`src/rtl/pwm_audio_out_if.sv`:
```
// pwm_audio_out_if: signal bundle between the mixer side and the PWM output stage.
//   sample_in  [7:0] unsigned mixed sample; must be valid while sample_req is high
//   mute             level-sensitive mute request
//   pwm_out          registered PWM bit toward the RC filter
//   sample_req       one-cycle strobe, the cycle in which sample_in and mute are taken
//   muted            high while the output stage sits in silence
// master: mixer / control side.  slave: pwm_audio_out.
interface pwm_audio_out_if;
  logic [7:0] sample_in;
  logic       mute;
  logic       pwm_out;
  logic       sample_req;
  logic       muted;

  modport master (output sample_in, mute, input pwm_out, sample_req, muted);
  modport slave  (input sample_in, mute, output pwm_out, sample_req, muted);
endinterface

```
`src/rtl/pwm_audio_out.sv`:
```
// pwm_audio_out: sound card output stage.
// Holds each 8-bit mixed sample for one 256-clock PWM period and drives a single
// PWM bit for an external RC low-pass. The mixer is paced by sample_req, which
// marks the only cycle (count == 255) in which sample_in and mute are looked at.
//
// Build option: define SOFT_MUTE_EN to get the pop-free fade-in/fade-out ramp
// (level moves by STEP per period). Without it, mute/unmute switch the level
// straight between 0 and the sample at the next period boundary.
//
// Ports:
//   clk    system clock, rising edge
//   reset  asynchronous, active-high; clears all state immediately
//   aud    pwm_audio_out_if.slave (sample_in, mute in; pwm_out, sample_req, muted out)
// Parameters:
//   STEP   level change per PWM period while fading (1..255)
module pwm_audio_out #(
  parameter int STEP = 4
) (
  input  logic            clk,
  input  logic            reset,
  pwm_audio_out_if.slave  aud
);

  if (STEP < 1 || STEP > 255) begin : g_bad_step
    $error("pwm_audio_out: STEP must be in 1..255");
  end

`ifdef SOFT_MUTE_EN
  typedef enum logic [1:0] {
    SILENT   = 2'd0,
    FADE_IN  = 2'd1,
    PLAY     = 2'd2,
    FADE_OUT = 2'd3
  } state_t;
`else
  typedef enum logic [1:0] {
    SILENT = 2'd0,
    PLAY   = 2'd2
  } state_t;
`endif

  logic [7:0] count;
  logic [7:0] level, level_nxt;
  state_t     state, state_nxt;
  logic       pwm_q, req_q, muted_q;
  logic       boundary;

  assign boundary = (count == 8'hFF);

`ifdef SOFT_MUTE_EN
  localparam logic [7:0] STEP8 = 8'(STEP);

  // Upward ramp step. SILENT ramps from 0 regardless of what level holds.
  // The sum is 9 bits so a large level plus STEP cannot wrap; once it reaches
  // the sample we land exactly on it and start tracking.
  logic [7:0] up_base;
  logic [8:0] up_sum;
  logic       up_done;
  logic [7:0] up_lvl;
  logic [7:0] dn_lvl;

  assign up_base = (state == SILENT) ? 8'd0 : level;
  assign up_sum  = {1'b0, up_base} + {1'b0, STEP8};
  assign up_done = (up_sum >= {1'b0, aud.sample_in});
  assign up_lvl  = up_done ? aud.sample_in : up_sum[7:0];
  // Saturating downward step, clamps at 0.
  assign dn_lvl  = (level > STEP8) ? (level - STEP8) : 8'd0;

  always_comb begin
    state_nxt = state;
    level_nxt = level;
    if (boundary) begin
      unique case (state)
        SILENT: begin
          level_nxt = 8'd0;
          if (!aud.mute) begin
            level_nxt = up_lvl;
            state_nxt = up_done ? PLAY : FADE_IN;
          end
        end
        FADE_IN: begin
          if (aud.mute) begin
            level_nxt = dn_lvl;
            state_nxt = FADE_OUT;
          end else begin
            level_nxt = up_lvl;
            state_nxt = up_done ? PLAY : FADE_IN;
          end
        end
        PLAY: begin
          if (aud.mute) begin
            level_nxt = dn_lvl;
            state_nxt = FADE_OUT;
          end else begin
            level_nxt = aud.sample_in;
          end
        end
        FADE_OUT: begin
          if (!aud.mute) begin
            // Reverse from the current level; no jump.
            level_nxt = up_lvl;
            state_nxt = up_done ? PLAY : FADE_IN;
          end else begin
            level_nxt = dn_lvl;
            if (dn_lvl == 8'd0) state_nxt = SILENT;
          end
        end
        default: begin
          level_nxt = 8'd0;
          state_nxt = SILENT;
        end
      endcase
    end
  end
`else
  always_comb begin
    state_nxt = state;
    level_nxt = level;
    if (boundary) begin
      unique case (state)
        SILENT: begin
          level_nxt = 8'd0;
          if (!aud.mute) begin
            level_nxt = aud.sample_in;
            state_nxt = PLAY;
          end
        end
        PLAY: begin
          if (aud.mute) begin
            level_nxt = 8'd0;
            state_nxt = SILENT;
          end else begin
            level_nxt = aud.sample_in;
          end
        end
        default: begin
          level_nxt = 8'd0;
          state_nxt = SILENT;
        end
      endcase
    end
  end
`endif

  always_ff @(posedge clk or posedge reset) begin
    if (reset) begin
      count   <= 8'd0;
      level   <= 8'd0;
      state   <= SILENT;
      pwm_q   <= 1'b0;
      req_q   <= 1'b0;
      muted_q <= 1'b1;
    end else begin
      count   <= count + 8'd1;
      level   <= level_nxt;
      state   <= state_nxt;
      // Level updated at the boundary is already in use at count == 0.
      pwm_q   <= (count < level);
      // Registered strobe, lined up with the cycle where count == 255.
      req_q   <= (count == 8'hFE);
      muted_q <= (state_nxt == SILENT);
    end
  end

  assign aud.pwm_out    = pwm_q;
  assign aud.sample_req = req_q;
  assign aud.muted      = muted_q;

endmodule
```
`src/flat_wrapper.sv`:
```
// flat-port wrapper written by rule: the top's interface ports become plain ports
module pwm_audio_out_flat 
#(
  parameter int STEP = 4
)
  (clk, reset, aud_sample_in, aud_mute, aud_pwm_out, aud_sample_req, aud_muted);
  pwm_audio_out_if aud_i ();
  input  logic clk;
  input  logic reset;
  input wire logic [$bits(aud_i.sample_in)-1:0] aud_sample_in;
  input wire logic [$bits(aud_i.mute)-1:0] aud_mute;
  output wire logic [$bits(aud_i.pwm_out)-1:0] aud_pwm_out;
  output wire logic [$bits(aud_i.sample_req)-1:0] aud_sample_req;
  output wire logic [$bits(aud_i.muted)-1:0] aud_muted;
  assign aud_i.sample_in = aud_sample_in;
  assign aud_i.mute = aud_mute;
  assign aud_pwm_out = aud_i.pwm_out;
  assign aud_sample_req = aud_i.sample_req;
  assign aud_muted = aud_i.muted;
  pwm_audio_out #(.STEP(STEP)) u_core (.clk(clk), .reset(reset), .aud(aud_i));
endmodule
```
`config.mk`:
```
export PLATFORM = asap7
export DESIGN_NAME = pwm_audio_out_flat
export DESIGN_NICKNAME = d
export VERILOG_FILES = /design/src/rtl/pwm_audio_out_if.sv /design/src/rtl/pwm_audio_out.sv /design/src/flat_wrapper.sv
export SDC_FILE = /design/constraint.sdc
export NUM_CORES = 1
export LEC_CHECK = 0
export BUFFER_PORTS_ARGS = -buffer_cell BUFx4_ASAP7_75t_R
export CAP_MARGIN = 20
export CELL_PAD_IN_SITES_DETAIL_PLACEMENT = 1
export CELL_PAD_IN_SITES_GLOBAL_PLACEMENT = 1
export CORE_MARGIN = 1
export CORE_UTILIZATION = 35
export CORNER = BC
export CTS_CLUSTER_DIAMETER = 15
export DETAILED_ROUTE_END_ITERATION = 8
export PLACE_DENSITY = 0.72
export SLEW_MARGIN = 20
export SYNTH_ARGS = -nofsm -noshare
export SYNTH_HDL_FRONTEND = slang
export SYNTH_SLANG_ARGS = --single-unit
```
`constraint.sdc`:
```
# times in ps, capacitances in fF
create_clock -name clk -period 250 [get_ports clk]
set_clock_uncertainty 10 [all_clocks]
set_input_delay 0 -clock clk [delete_from_list [all_inputs] [get_ports clk]]
set_output_delay 0 -clock clk [all_outputs]
set_load 5 [all_outputs]
```
## Word-level counts from Yosys, hierarchy flattened

Index checks and enable logic that the tools add are counted.

- Flip-flop bits (word level): 21
- Bits of input ports: 11
- Output and inout bits: 3
- Word-level logic and storage cells: 20

- $add $sub $neg: 1
- Magnitude comparators: 1
- Equality and inequality tests: 3
- Mux-type cells: 6
- Reduce and logical (&&, ||, !) cells: 3

Operators by type and width:

| kind | count |
|---|---|
| equality test 8 bit, second input constant | 2 |
| 2-to-1 mux 8 bit | 2 |
| adder 8 x 1 -> 8 bit, second input constant | 1 |
| less-than comparator 8 bit | 1 |
| 2-to-1 mux 2 bit | 3 |
| zero test 2 bit | 2 |
| case mux 2 bit (2 select lines) | 1 |
| equality test 2 bit, second input constant | 1 |
| OR reduction 2 bit | 1 |

## Longest topological paths before layout

Gate-level depths: netlist (run 1).

- Word-level depth: 4
- Depth in mapped cells: 6
- Gate-level depth less buffers: 5

## Least setup slack after synthesis (run 1)

OpenSTA, ideal clock, no wires.

- Path type: register -> register
- Start: reg u_core.count[1]
- End: reg u_core.count[7]
- Setup time: 14.7 ps
- Arrival: 176.2 ps
- Required time: 225.3 ps
- Setup slack: 49.1 ps
- Cell stages (with the launch flop): 6
- Buffers on the path: 0
- Period minus slack after synthesis: 200.9 ps
- Path through: DFFASRHQNx1 OR3x2 OR2x6 OR3x2 OR2x2 XOR2x2

- Longest elaborated chain between the ends: 1

Ends and longest elaborated chain:

| item | line | source |
|---|---|---|
| start, declared | pwm_audio_out.sv:42 | `logic [7:0] count;` |
| start signal, assigned | pwm_audio_out.sv:154 | `count <= count + 8'd1;` |
| adder 8 x 1 -> 8 bit | pwm_audio_out.sv:154 |  |

Every way passes these cells.
A chain may end at the register's enable or synchronous reset.

## Worst setup path after layout (run 1)

Ends and elaborated chain as after synthesis.

==> results.py, run 1 <==
metrics = {
    "global_route": {
        "grt_util_m3_pct": 9.96,
        "grt_start_max_net_pins": 13,
        "grt_most_used_layer": "M3",
        "grt_overflow": 0,
        "track_usage_pct": 4.75,
        "use_m4_pct": 1.87,
        "use_m2_pct": 9.46,
        "grt_pass1_vias": 1056,
        "grt_first_pass_wirelength_um": 453,
    },
    "cts": {
        "tritoncts": "done",
        "cts-root-buf": "BUFx2",
        "clk_path_buf_depth": 2,
        "htree_levels": 1,
        "clock-sinks": 21,
        "clk_latency_ps": 34,
        "numCtsBuffers": 3,
        "cts_setup_buffers": 0,
        "cts.repair.resized": 0,
        "path_clk_slew_ps": 25,
    },
    "timing": {
        "slew-limit-headroom_pct": 80.6,
        "report.final.slew_viol_count": 0,
        "setup_viol": 0,
        "tightest_slew_ps": 62.2,
        "hold_viol": 0,
        "finalCritPeriodShare_pct": 84.7,
        "tns_ps": 0,
        "rsz0062_at_grt": "false",
        "fmax_mhz": 4720,
        "setup_ws_ps": 38.2,
        "min_period_ps": 212,
    },
    "final_layout": {
        "mostFrequentLayoutCells": "BUFx2 (25), DFFASRHQNx1 (21), TIEHIx1 (21), INVx1 (16), BUFx4 (13)",
        "final_area_um2": 20.5,
        "syn2layout_area_growth_pct": 33.7,
        "final_common_cell": "BUFx2",
        "drive_above_1_share_pct": 41.8,
        "multiInputGateArea_um2": 6.24,
        "nFillCells": 284,
        "stdcell_count": 201,
        "seqCellArea_um2": 7.96,
        "nets": 165,
        "diodes": 0,
    },
    "floorplanning": {
        "dieArea_um2": 74.1,
        "rows": 24,
        "start_util_pct": 36.1,
        "fp.dieH_um": 8.61,
        "die_width_um": 8.61,
        "fp.coreArea_um2": 42.3,
        "io_pins": 14,
    },
    "drt": {
        "drt.antenna.violating_nets": 0,
        "drt_pass1_iterations": 2,
        "drt_iter0_drc": 23,
        "routed_wl_um": 266,
        "wl_per_cell_um": 1.32,
        "drc": 0,
        "vias": 1041,
        "viasPerCell": 5.18,
    },
    "logic_synthesis": {
        "syn_area_per_cell_um2": 0.158,
        "synth_warnings": 1,
        "synth_cell_type_count": 25,
        "ys_ff_latch": 21,
        "synth.cell_area_um2": 15.3,
        "syn_inst": 97,
        "ys_seq_area_share_pct": 52.0,
    },
    "critical_path": {
        "required_ps": 262,
        "cp.arrival_ps": 224,
        "path_class": "reg2reg",
        "end_kind": "register",
        "crit_fanout": 7,
        "crit_path_start_kind": "register",
        "r2r_setup_slack_ps": 38,
    },
    "place": {
        "gp_congestion": 0.481,
        "port_buffers": 13,
        "dp_slack_ps": 42.9,
        "dp.cells": 176,
        "dp_hpwl_um": 195,
        "placed_area_um2": 18.6,
    },
    "power": {
        "power_density_nw_per_um2": 7580,
        "power.leakage_nw": 10.7,
        "ir_worst_vdd_uv": 1530,
        "totalPowerFinal_mw": 0.155,
    },
    "hold_path": {
        "hold_path.class": "in2reg",
    },
    "status": {
        "status": "finished, final reports clean",
    },
    "job": {
        "drv_cap": 0,
    },
}
==> stage by stage <==
| stage | util [%] | hold WS [ps] |
|---|---|---|
| after floorplan | - | 0.632 |
| after global placement | 44.0 | 15.2 |
| after detailed placement | 44.0 | 15.5 |
| after CTS | 48.3 | 1.73 |
| after global routing | 48.3 | 1.09 |
| final | 48.3 | 3.11 |
==> where the power goes <==
group,internal [mW],switching [mW]
clock network,0.0214,0.0370
registers,0.0758,0
logic,0.0115,0.00939
==> what timing repair did <==
| item | CTS | global route |
|---|---|---|
| hold buffers | 21 | 0 |
| setup endpoints to repair | 0 | 0 |
| hold endpoints to repair | 22 | 0 |
==> cells in the mapped netlist (all sizes together) <==
cell type / number / area (um^2)
AND2: 4 / 0.437
AND3: 9 / 0.787
AO21: 12 / 1.05
AO22: 1 / 0.131
AO221: 1 / 0.146
BUF: 3 / 0.350
DFFASRHQN: 21 / 7.96
INV: 16 / 0.700
NOR2: 3 / 0.262
OA21: 3 / 0.306
OA211: 1 / 0.117
OA22: 3 / 0.437
OAI21: 2 / 0.233
OR2: 2 / 0.262
OR3: 3 / 0.292
OR4: 2 / 0.219
OR5: 1 / 0.117
TIEHI: 1 / 0.0437
XOR2: 9 / 1.44
==> kinds of logic after synthesis <==
family	after synthesis	share of synthesized area, %
other cells	1	0.286
buf+inv	19	6.86
simple gates	24	15.5
flops	21	52.0
compound gates	23	15.8
xor+xnor	9	9.44
==> metal layers <==
metal  wire [um]  part of all wire (%)  vias up
M4            17                   6.4        8
M6             0                     0        0
M2            99                    37      589
M7             0                     0        -
M3           141                    53       34
M1             -                     -      410
M5             7                   2.6        0
==> critical path, stage by stage, from the launching register on <==
cell and delay [ps]:
DFFASRHQNx1 62, OR3x2 36, OR2x6 22, OR3x2 27, OR2x2 18, XOR2x2 23
==> flip-flops by register name, summed over array words and instances, names as in the netlist <==
name	flops
u_core.aud.muted	1
u_core.level	8
u_core.aud.sample_req	1
u_core.aud.pwm_out	1
u_core.count	8
u_core.state	2
==> final timing paths <==
check                      depth (start not counted)        startpoint              end
max in group asynchronous                          6             reset  u_core.count[1]
setup reg to reg                                   5   u_core.count[1]  u_core.count[7]
setup / recovery                                   5   u_core.count[1]  u_core.count[7]
min in group asynchronous                          5             reset  u_core.level[1]
hold / removal                                     5  aud_sample_in[4]  u_core.level[4]
hold reg to reg                                    0   u_core.count[0]  u_core.count[0]
==> area by class of cell <==
cell class                      instances  area share [%]
Sequential cell                        21            38.9
Multi-Input combinational cell         56            30.5
Timing Repair Buffer                   35            14.4
Tap cell                               48            6.84
Tie cell                               21            4.49
Inverter                               16            3.42
Clock buffer                            4            1.43
No activity file was read; power rests on OpenSTA's default activity.
==> run 2, diff against run 1 <==
--- a/config.mk
+++ b/config.mk
@@ -5,6 +5,7 @@
 export SDC_FILE = /design/constraint.sdc
 export NUM_CORES = 1
 export LEC_CHECK = 0
+export ABC_AREA = 1
 export BUFFER_PORTS_ARGS = -buffer_cell BUFx4_ASAP7_75t_R
 export CAP_MARGIN = 20
 export CELL_PAD_IN_SITES_DETAIL_PLACEMENT = 1
@@ -14,7 +15,7 @@
 export CORNER = BC
 export CTS_CLUSTER_DIAMETER = 15
 export DETAILED_ROUTE_END_ITERATION = 8
-export PLACE_DENSITY = 0.72
+export PLACE_DENSITY = 0.75
 export SLEW_MARGIN = 20
 export SYNTH_ARGS = -nofsm -noshare
 export SYNTH_HDL_FRONTEND = slang
==> constraint.sdc (replaced) <==
# times in ps, capacitances in fF
create_clock -name clk -period 180 [get_ports clk]
set_clock_uncertainty 10 [all_clocks]
set_input_delay 0 -clock clk [delete_from_list [all_inputs] [get_ports clk]]
set_output_delay 0 -clock clk [all_outputs]
set_load 5 [all_outputs]
==> run 2 against run 1 <==
  * Synthesized cell count is 28% higher
  * First-iteration DRC count is 35% lower
  * Global-route usage is 0.12 points higher
  * Non-clock buffer count is 26 higher
  * Clock power is 99% higher
  * Sequential share of layout area is 7.4 points lower
  * Final cell count is 28% higher
  * Utilization is 2.6 points higher
  * Via count is 14% higher
  * Power is 80% higher
  * Routed wire length is 15% higher
  * Die area is 13% higher
==> results.py, run 2 <==
metrics = {
    "status": {
        "status": "finished, final reports clean",
    },
    "timing": {
        "fmax_mhz": 5760,
        "min_period_ps": 174,
        "rsz0062_at_grt": "false",
        "tightest_slew_ps": 39.3,
        "tns_ps": 0,
        "slew-limit-headroom_pct": 87.7,
        "setup_viol": 0,
        "report.final.slew_viol_count": 0,
        "finalCritPeriodShare_pct": 96.5,
        "hold_viol": 0,
    },
    "floorplanning": {
        "die_width_um": 9.14,
        "fp.dieH_um": 9.14,
        "io_pins": 14,
        "start_util_pct": 35.9,
        "rows": 26,
        "dieArea_um2": 83.5,
        "fp.coreArea_um2": 49.7,
    },
    "critical_path": {
        "cp.arrival_ps": 189,
        "required_ps": 195,
        "crit_path_start_kind": "register",
        "path_class": "reg2reg",
        "crit_fanout": 9,
        "end_kind": "register",
        "r2r_setup_slack_ps": 6,
    },
    "final_layout": {
        "stdcell_count": 258,
        "drive_above_1_share_pct": 43.2,
        "mostFrequentLayoutCells": "BUFx2 (39), INVx1 (27), DFFASRHQNx1 (21), TIEHIx1 (21), NAND2x1 (17)",
        "diodes": 0,
        "reg.largest.list": "u_core.count (8), u_core.level (8), u_core.state (2)",
        "nets": 218,
        "nFillCells": 359,
        "syn2layout_area_growth_pct": 41.9,
        "final_common_cell": "BUFx2",
    },
    "logic_synthesis": {
        "synth.top_cell.area_share_pct": 44.6,
        "async_flop_share_pct": 100,
        "synth_warnings": 1,
        "synth_top_area_cell": "DFFASRHQNx1",
        "ys_top_cells_by_area": "DFFASRHQNx1 (45%), OAI21x1 (9.2%), NAND2x1 (8.3%)",
        "ys.flop_type": "DFFASRHQNx1",
        "synth.most_common_cell": "INVx1",
        "ys_seq_area_share_pct": 44.6,
        "ys_ff_latch": 21,
        "syn_area_per_cell_um2": 0.144,
        "synth.cell_area_um2": 17.8,
        "synth_cell_type_count": 18,
        "syn_inst": 124,
        "synth_common_cells": "INVx1 (27), DFFASRHQNx1 (21), NAND2x1 (17)",
    },
    "cts": {
        "clk_path_buf_depth": 2,
        "clock-sinks": 21,
        "cts.repair.resized": 0,
        "tritoncts": "done",
        "path_clk_slew_ps": 28,
        "clk_latency_ps": 35,
        "htree_levels": 1,
        "cts-root-buf": "BUFx2",
        "numCtsBuffers": 3,
    },
    "global_route": {
        "grt_pass1_vias": 1252,
        "grt_start_max_net_pins": 13,
        "grt_overflow": 0,
        "grt_first_pass_wirelength_um": 534,
        "track_usage_pct": 4.87,
    },
    "place": {
        "dp_hpwl_um": 240,
        "dp.cells": 215,
        "gp_congestion": 0.491,
        "port_buffers": 13,
    },
    "drt": {
        "vias": 1183,
        "wl_per_cell_um": 1.19,
        "drt_iter0_drc": 15,
        "drc": 0,
        "routed_wl_um": 306,
        "drt_pass1_iterations": 3,
        "drt.antenna.violating_nets": 0,
        "viasPerCell": 4.59,
    },
    "power": {
        "ir_worst_vdd_uv": 4080,
        "power_density_nw_per_um2": 11100,
        "power.leakage_nw": 14.7,
    },
    "job": {
        "drv_cap": 0,
    },
    "hold_path": {
        "hold_path.class": "in2async",
    },
}
-- run 2: cell types whose count changed after synthesis, moves of 6 or more --
cell and change:
XNOR2x2 +6, NOR2x2 +6, AND3x1 -9, NAND2x1 +17
INVx1 +11, AO21x1 -11, NOR2x1 +7, OAI21x1 +12
-- run 2: power breakdown --
part | switching, mW | total (mW) | internal, mW
combinational | 0.0150 | 0.0343 | 0.0192
sequential | 0 | 0.129 | 0.129
clock | 0.0559 | 0.116 | 0.0603
total | 0.0709 | 0.280 | 0.209
-- run 2: cell families after synthesis --
logic type / share of synthesized area, %
and+or+nand+nor: 23.6
buffers and inverters: 9.32
DFF: 44.6
AOI/OAI and AO/OA: 12.3
xor gates and xnor gates: 9.89
other: 0.245
-- run 2: final timing paths --
check	startpoint	end	cells past startpoint
worst max-delay path	u_core.count[0]	u_core.level[0]	7
worst min-delay path	reset	u_core.aud.muted	6
worst max register to register	u_core.count[0]	u_core.level[0]	7
worst min register to register	u_core.state[1]	u_core.state[1]	3
max in group asynchronous	reset	u_core.count[6]	7
min in group clk	aud_sample_in[6]	u_core.level[6]	6
-- run 2: repair_timing --
action | in CTS | in global routing
endpoints found under the hold margin | 19 | 0
hold buffers | 36 | 0
endpoints found under the setup margin | 0 | 5
setup buffers | 0 | 3
-- run 2: metrics by stage --
step / worst slack [ps] / cell area [um^2] / hold slack, ps / utilization [%] / power, mW
global route: 1.40 / 25.3 / 1.65 / 50.9 / 0.288
CTS: 3.09 / 25.0 / 1.69 / 50.4 / 0.283
finish: 6.36 / 25.3 / 3.05 / 50.9 / 0.280
global placement: 18.9 / 22.0 / 8.58 / 44.2 / 0.153
floorplan: 8.82 / 18.7 / -9.32 / - / 0.144
detailed placement: 13.9 / 22.0 / 8.93 / 44.2 / 0.153
-- run 2: final cells by class --
cell class	count	area (um^2)	share of cell area (%)
Clock buffer	4	0.452	1.79
Inverter	28	1.28	5.07
Multi-Input combinational cell	71	8.16	32.3
Timing Repair Buffer	61	5.00	19.8
Tap cell	52	1.52	5.99
Sequential cell	21	7.96	31.5
Tie cell	21	0.919	3.63
-- run 2: routing by layer --
metal | global-route usage (%) | up-vias | wire (um)
M2 | 9.94 | 635 | 119
M4 | 1.39 | 10 | 16
M1 | - | 505 | -
M5 | 1.55 | 0 | 10
M6 | 0 | 0 | 0
M7 | 0 | - | 0
M3 | 10.6 | 33 | 159
-- run 2: worst max-delay path, stage by stage, from the launching register on --
cell	delay (ps)
DFFASRHQNx1	52
NOR2x2	17
NAND2x2	17
NOR2x2	17
INVx5	14
NAND2x1	10
OAI21x1	6
BUFx2	15
==> run 3, diff against run 2 <==
==> constraint.sdc (replaced) <==
# times in ps, capacitances in fF
create_clock -name clk -period 140 [get_ports clk]
set_clock_uncertainty 10 [all_clocks]
set_input_delay 0 -clock clk [delete_from_list [all_inputs] [get_ports clk]]
set_output_delay 0 -clock clk [all_outputs]
set_load 5 [all_outputs]
==> run 3 against run 2 <==
  * Combinational power increased by 27%
  * Count of clock-buffer cells in the layout unchanged
  * Largest power group unchanged
  * Clock power decreased by 5%
  * Register-to-register slack worse by 22 ps
  * Power increased by 14%
  * Highest routed layer unchanged
  * The flow now finishes with violations (setup timing)
==> results.py, run 3 (same netlist as run 2, synthesis figures left out) <==
metrics = {
    "status": {
        "status": "finished, violations left",
        "violations": "setup timing",
    },
    "critical_path": {
        "crit_fanout": 4,
        "crit_path_start_kind": "register",
        "reg2reg_depth": 6,
        "r2r_setup_slack_ps": -16,
        "r2r_start": "u_core.count[0]",
        "timing.critical_path.buf_inv": 1,
        "slowest_delay_ps": 54,
        "cp-startpoint": "u_core.count[0]",
        "worstPathCellList": "NOR2x2 > NAND2x2 > NOR2x2 > BUFx3 > NOR2x2 > NOR2x2",
        "cp.arrival_ps": 169,
        "required_ps": 153,
        "cpMostUsedCell": "NOR2x2",
        "worstReg2RegEnd": "u_core.aud.muted",
        "path_class": "reg2reg",
        "end_kind": "register",
        "worst-path-stages": 6,
        "crit_slowest_cell": "DFFASRHQNx1",
        "critical_path.top_delay_family": "simple AND/OR/NAND/NOR gates",
        "worstSetupEndpoint": "u_core.aud.muted",
    },
    "timing": {
        "rsz0062_at_grt": "true",
        "slew-limit-headroom_pct": 87.4,
        "tightest_slew_ps": 40.3,
        "setup_viol": 16,
        "min_period_ps": 156,
        "setup_ws_ps": -15.9,
        "finalCritPeriodShare_pct": 111,
        "hold_viol": 0,
        "tns_ps": -167,
        "report.final.slew_viol_count": 0,
        "fmax_mhz": 6420,
    },
    "final_layout": {
        "nets": 220,
        "nFillCells": 358,
        "diodes": 0,
        "mostFrequentLayoutCells": "BUFx2 (34), INVx1 (27), DFFASRHQNx1 (21), TIEHIx1 (21), BUFx3 (19)",
        "syn2layout_area_growth_pct": 43.3,
        "drive_above_1_share_pct": 45.2,
        "final_common_cell": "BUFx2",
        "reg.largest.list": "u_core.count (8), u_core.level (8), u_core.state (2)",
    },
    "drt": {
        "drt.antenna.violating_nets": 0,
        "wl_per_cell_um": 1.27,
        "drc": 0,
        "routed_wl_um": 329,
        "viasPerCell": 4.60,
        "drt_pass1_iterations": 2,
        "drt_iter0_drc": 13,
        "vias": 1197,
    },
    "cts": {
        "clk_latency_ps": 36,
        "numCtsBuffers": 3,
        "cts-root-buf": "BUFx2",
        "clk_path_buf_depth": 2,
        "path_clk_slew_ps": 28,
        "htree_levels": 1,
        "clock-sinks": 21,
        "tritoncts": "done",
    },
    "power": {
        "p_int_mw": 0.229,
        "p_comb_share_pct": 13.6,
        "p_switching_mw": 0.0912,
        "p_sw_share_pct": 28.5,
        "p_seq_share_pct": 51.9,
        "power.leakage_nw": 15.1,
        "totalPowerFinal_mw": 0.320,
        "ir_worst_vdd_uv": 3490,
        "power_density_nw_per_um2": 12500,
        "pwr-share-clk_pct": 34.5,
    },
    "floorplanning": {
        "start_util_pct": 35.9,
        "die_width_um": 9.14,
        "fp.coreArea_um2": 49.7,
        "io_pins": 14,
        "rows": 26,
        "fp.dieH_um": 9.14,
        "dieArea_um2": 83.5,
    },
    "hold_path": {
        "hold_path_depth": 6,
        "hold_path.class": "in2reg",
    },
    "place": {
        "gp_congestion": 0.486,
        "dp_hpwl_um": 246,
        "port_buffers": 13,
        "dp_slack_ps": -12.1,
    },
    "global_route": {
        "grt_start_max_net_pins": 15,
        "track_usage_pct": 5.33,
        "grt_overflow": 0,
        "grt_pass1_vias": 1336,
        "grt_first_pass_wirelength_um": 571,
    },
    "job": {
        "drv_cap": 0,
    },
}
## run 3: worst min-delay path by stage
stage,startpoint,to
finish,aud_sample_in[2],u_core.level[2]
global route,aud_sample_in[3],u_core.level[3]
CTS,aud_sample_in[3],u_core.level[3]
detailed placement,reset,u_core.state[1]
global placement,reset,u_core.state[1]
floorplan,aud_sample_in[0],u_core.level[0]
## run 3: metal layers
layer	routed length (um)	vias up	GRT usage (%)
M4	15	12	1.39
M3	183	32	11.6
M1	-	509	-
M6	0	0	0
M7	0	-	0
M2	119	644	10.7
M5	11	0	2.00
## run 3: through the flow
stage / instances / utilization (%) / cell area [um^2] / hold WS, ps
2_1_floorplan: 144 / - / 18.7 / -9.32
3_3_place_gp: 220 / 45.1 / 22.4 / 5.78
3_5_place_dp: 220 / 45.1 / 22.4 / 5.95
4_1_cts: 261 / 51.8 / 25.7 / 1.60
5_1_grt: 260 / 51.5 / 25.6 / 0.926
6_report: 260 / 51.5 / 25.6 / 1.49
## run 3: tightest hold or removal path: stages
cell     delay, ps
BUFx2           10
BUFx4           17
BUFx2           13
INVx1            4
BUFx2           12
OAI21x1          6
## run 3: cell type report
cell class	count	area [um^2]	share of cell area [%]
Tap cell	52	1.52	5.93
Clock buffer	4	0.292	1.14
Timing Repair Buffer	62	5.18	20.3
Inverter	28	1.28	5.02
Tie cell	21	0.919	3.59
Sequential cell	21	7.96	31.1
Multi-Input combinational cell	71	8.34	32.6
Timing Repair inverter	1	0.0729	0.285
## run 3: what timing repair did
action | 4_1_cts | 5_1_grt
hold buffers | 30 | 0
endpoints found under the hold margin | 31 | 0
gates cloned | 1 | 0
setup buffers | 6 | 0
setup endpoints to repair | 16 | 18
pin swaps | 10 | 2
resized for setup | 5 | 0
## run 3: power groups by stage
stage               Sequential [mW]  Clock [mW]  Combinational [mW]
floorplan                     0.172           0              0.0129
global placement              0.172           0              0.0249
detailed placement            0.172           0              0.0252
CTS                           0.166       0.111              0.0432
global route                  0.166       0.118              0.0463
finish                        0.166       0.110              0.0436
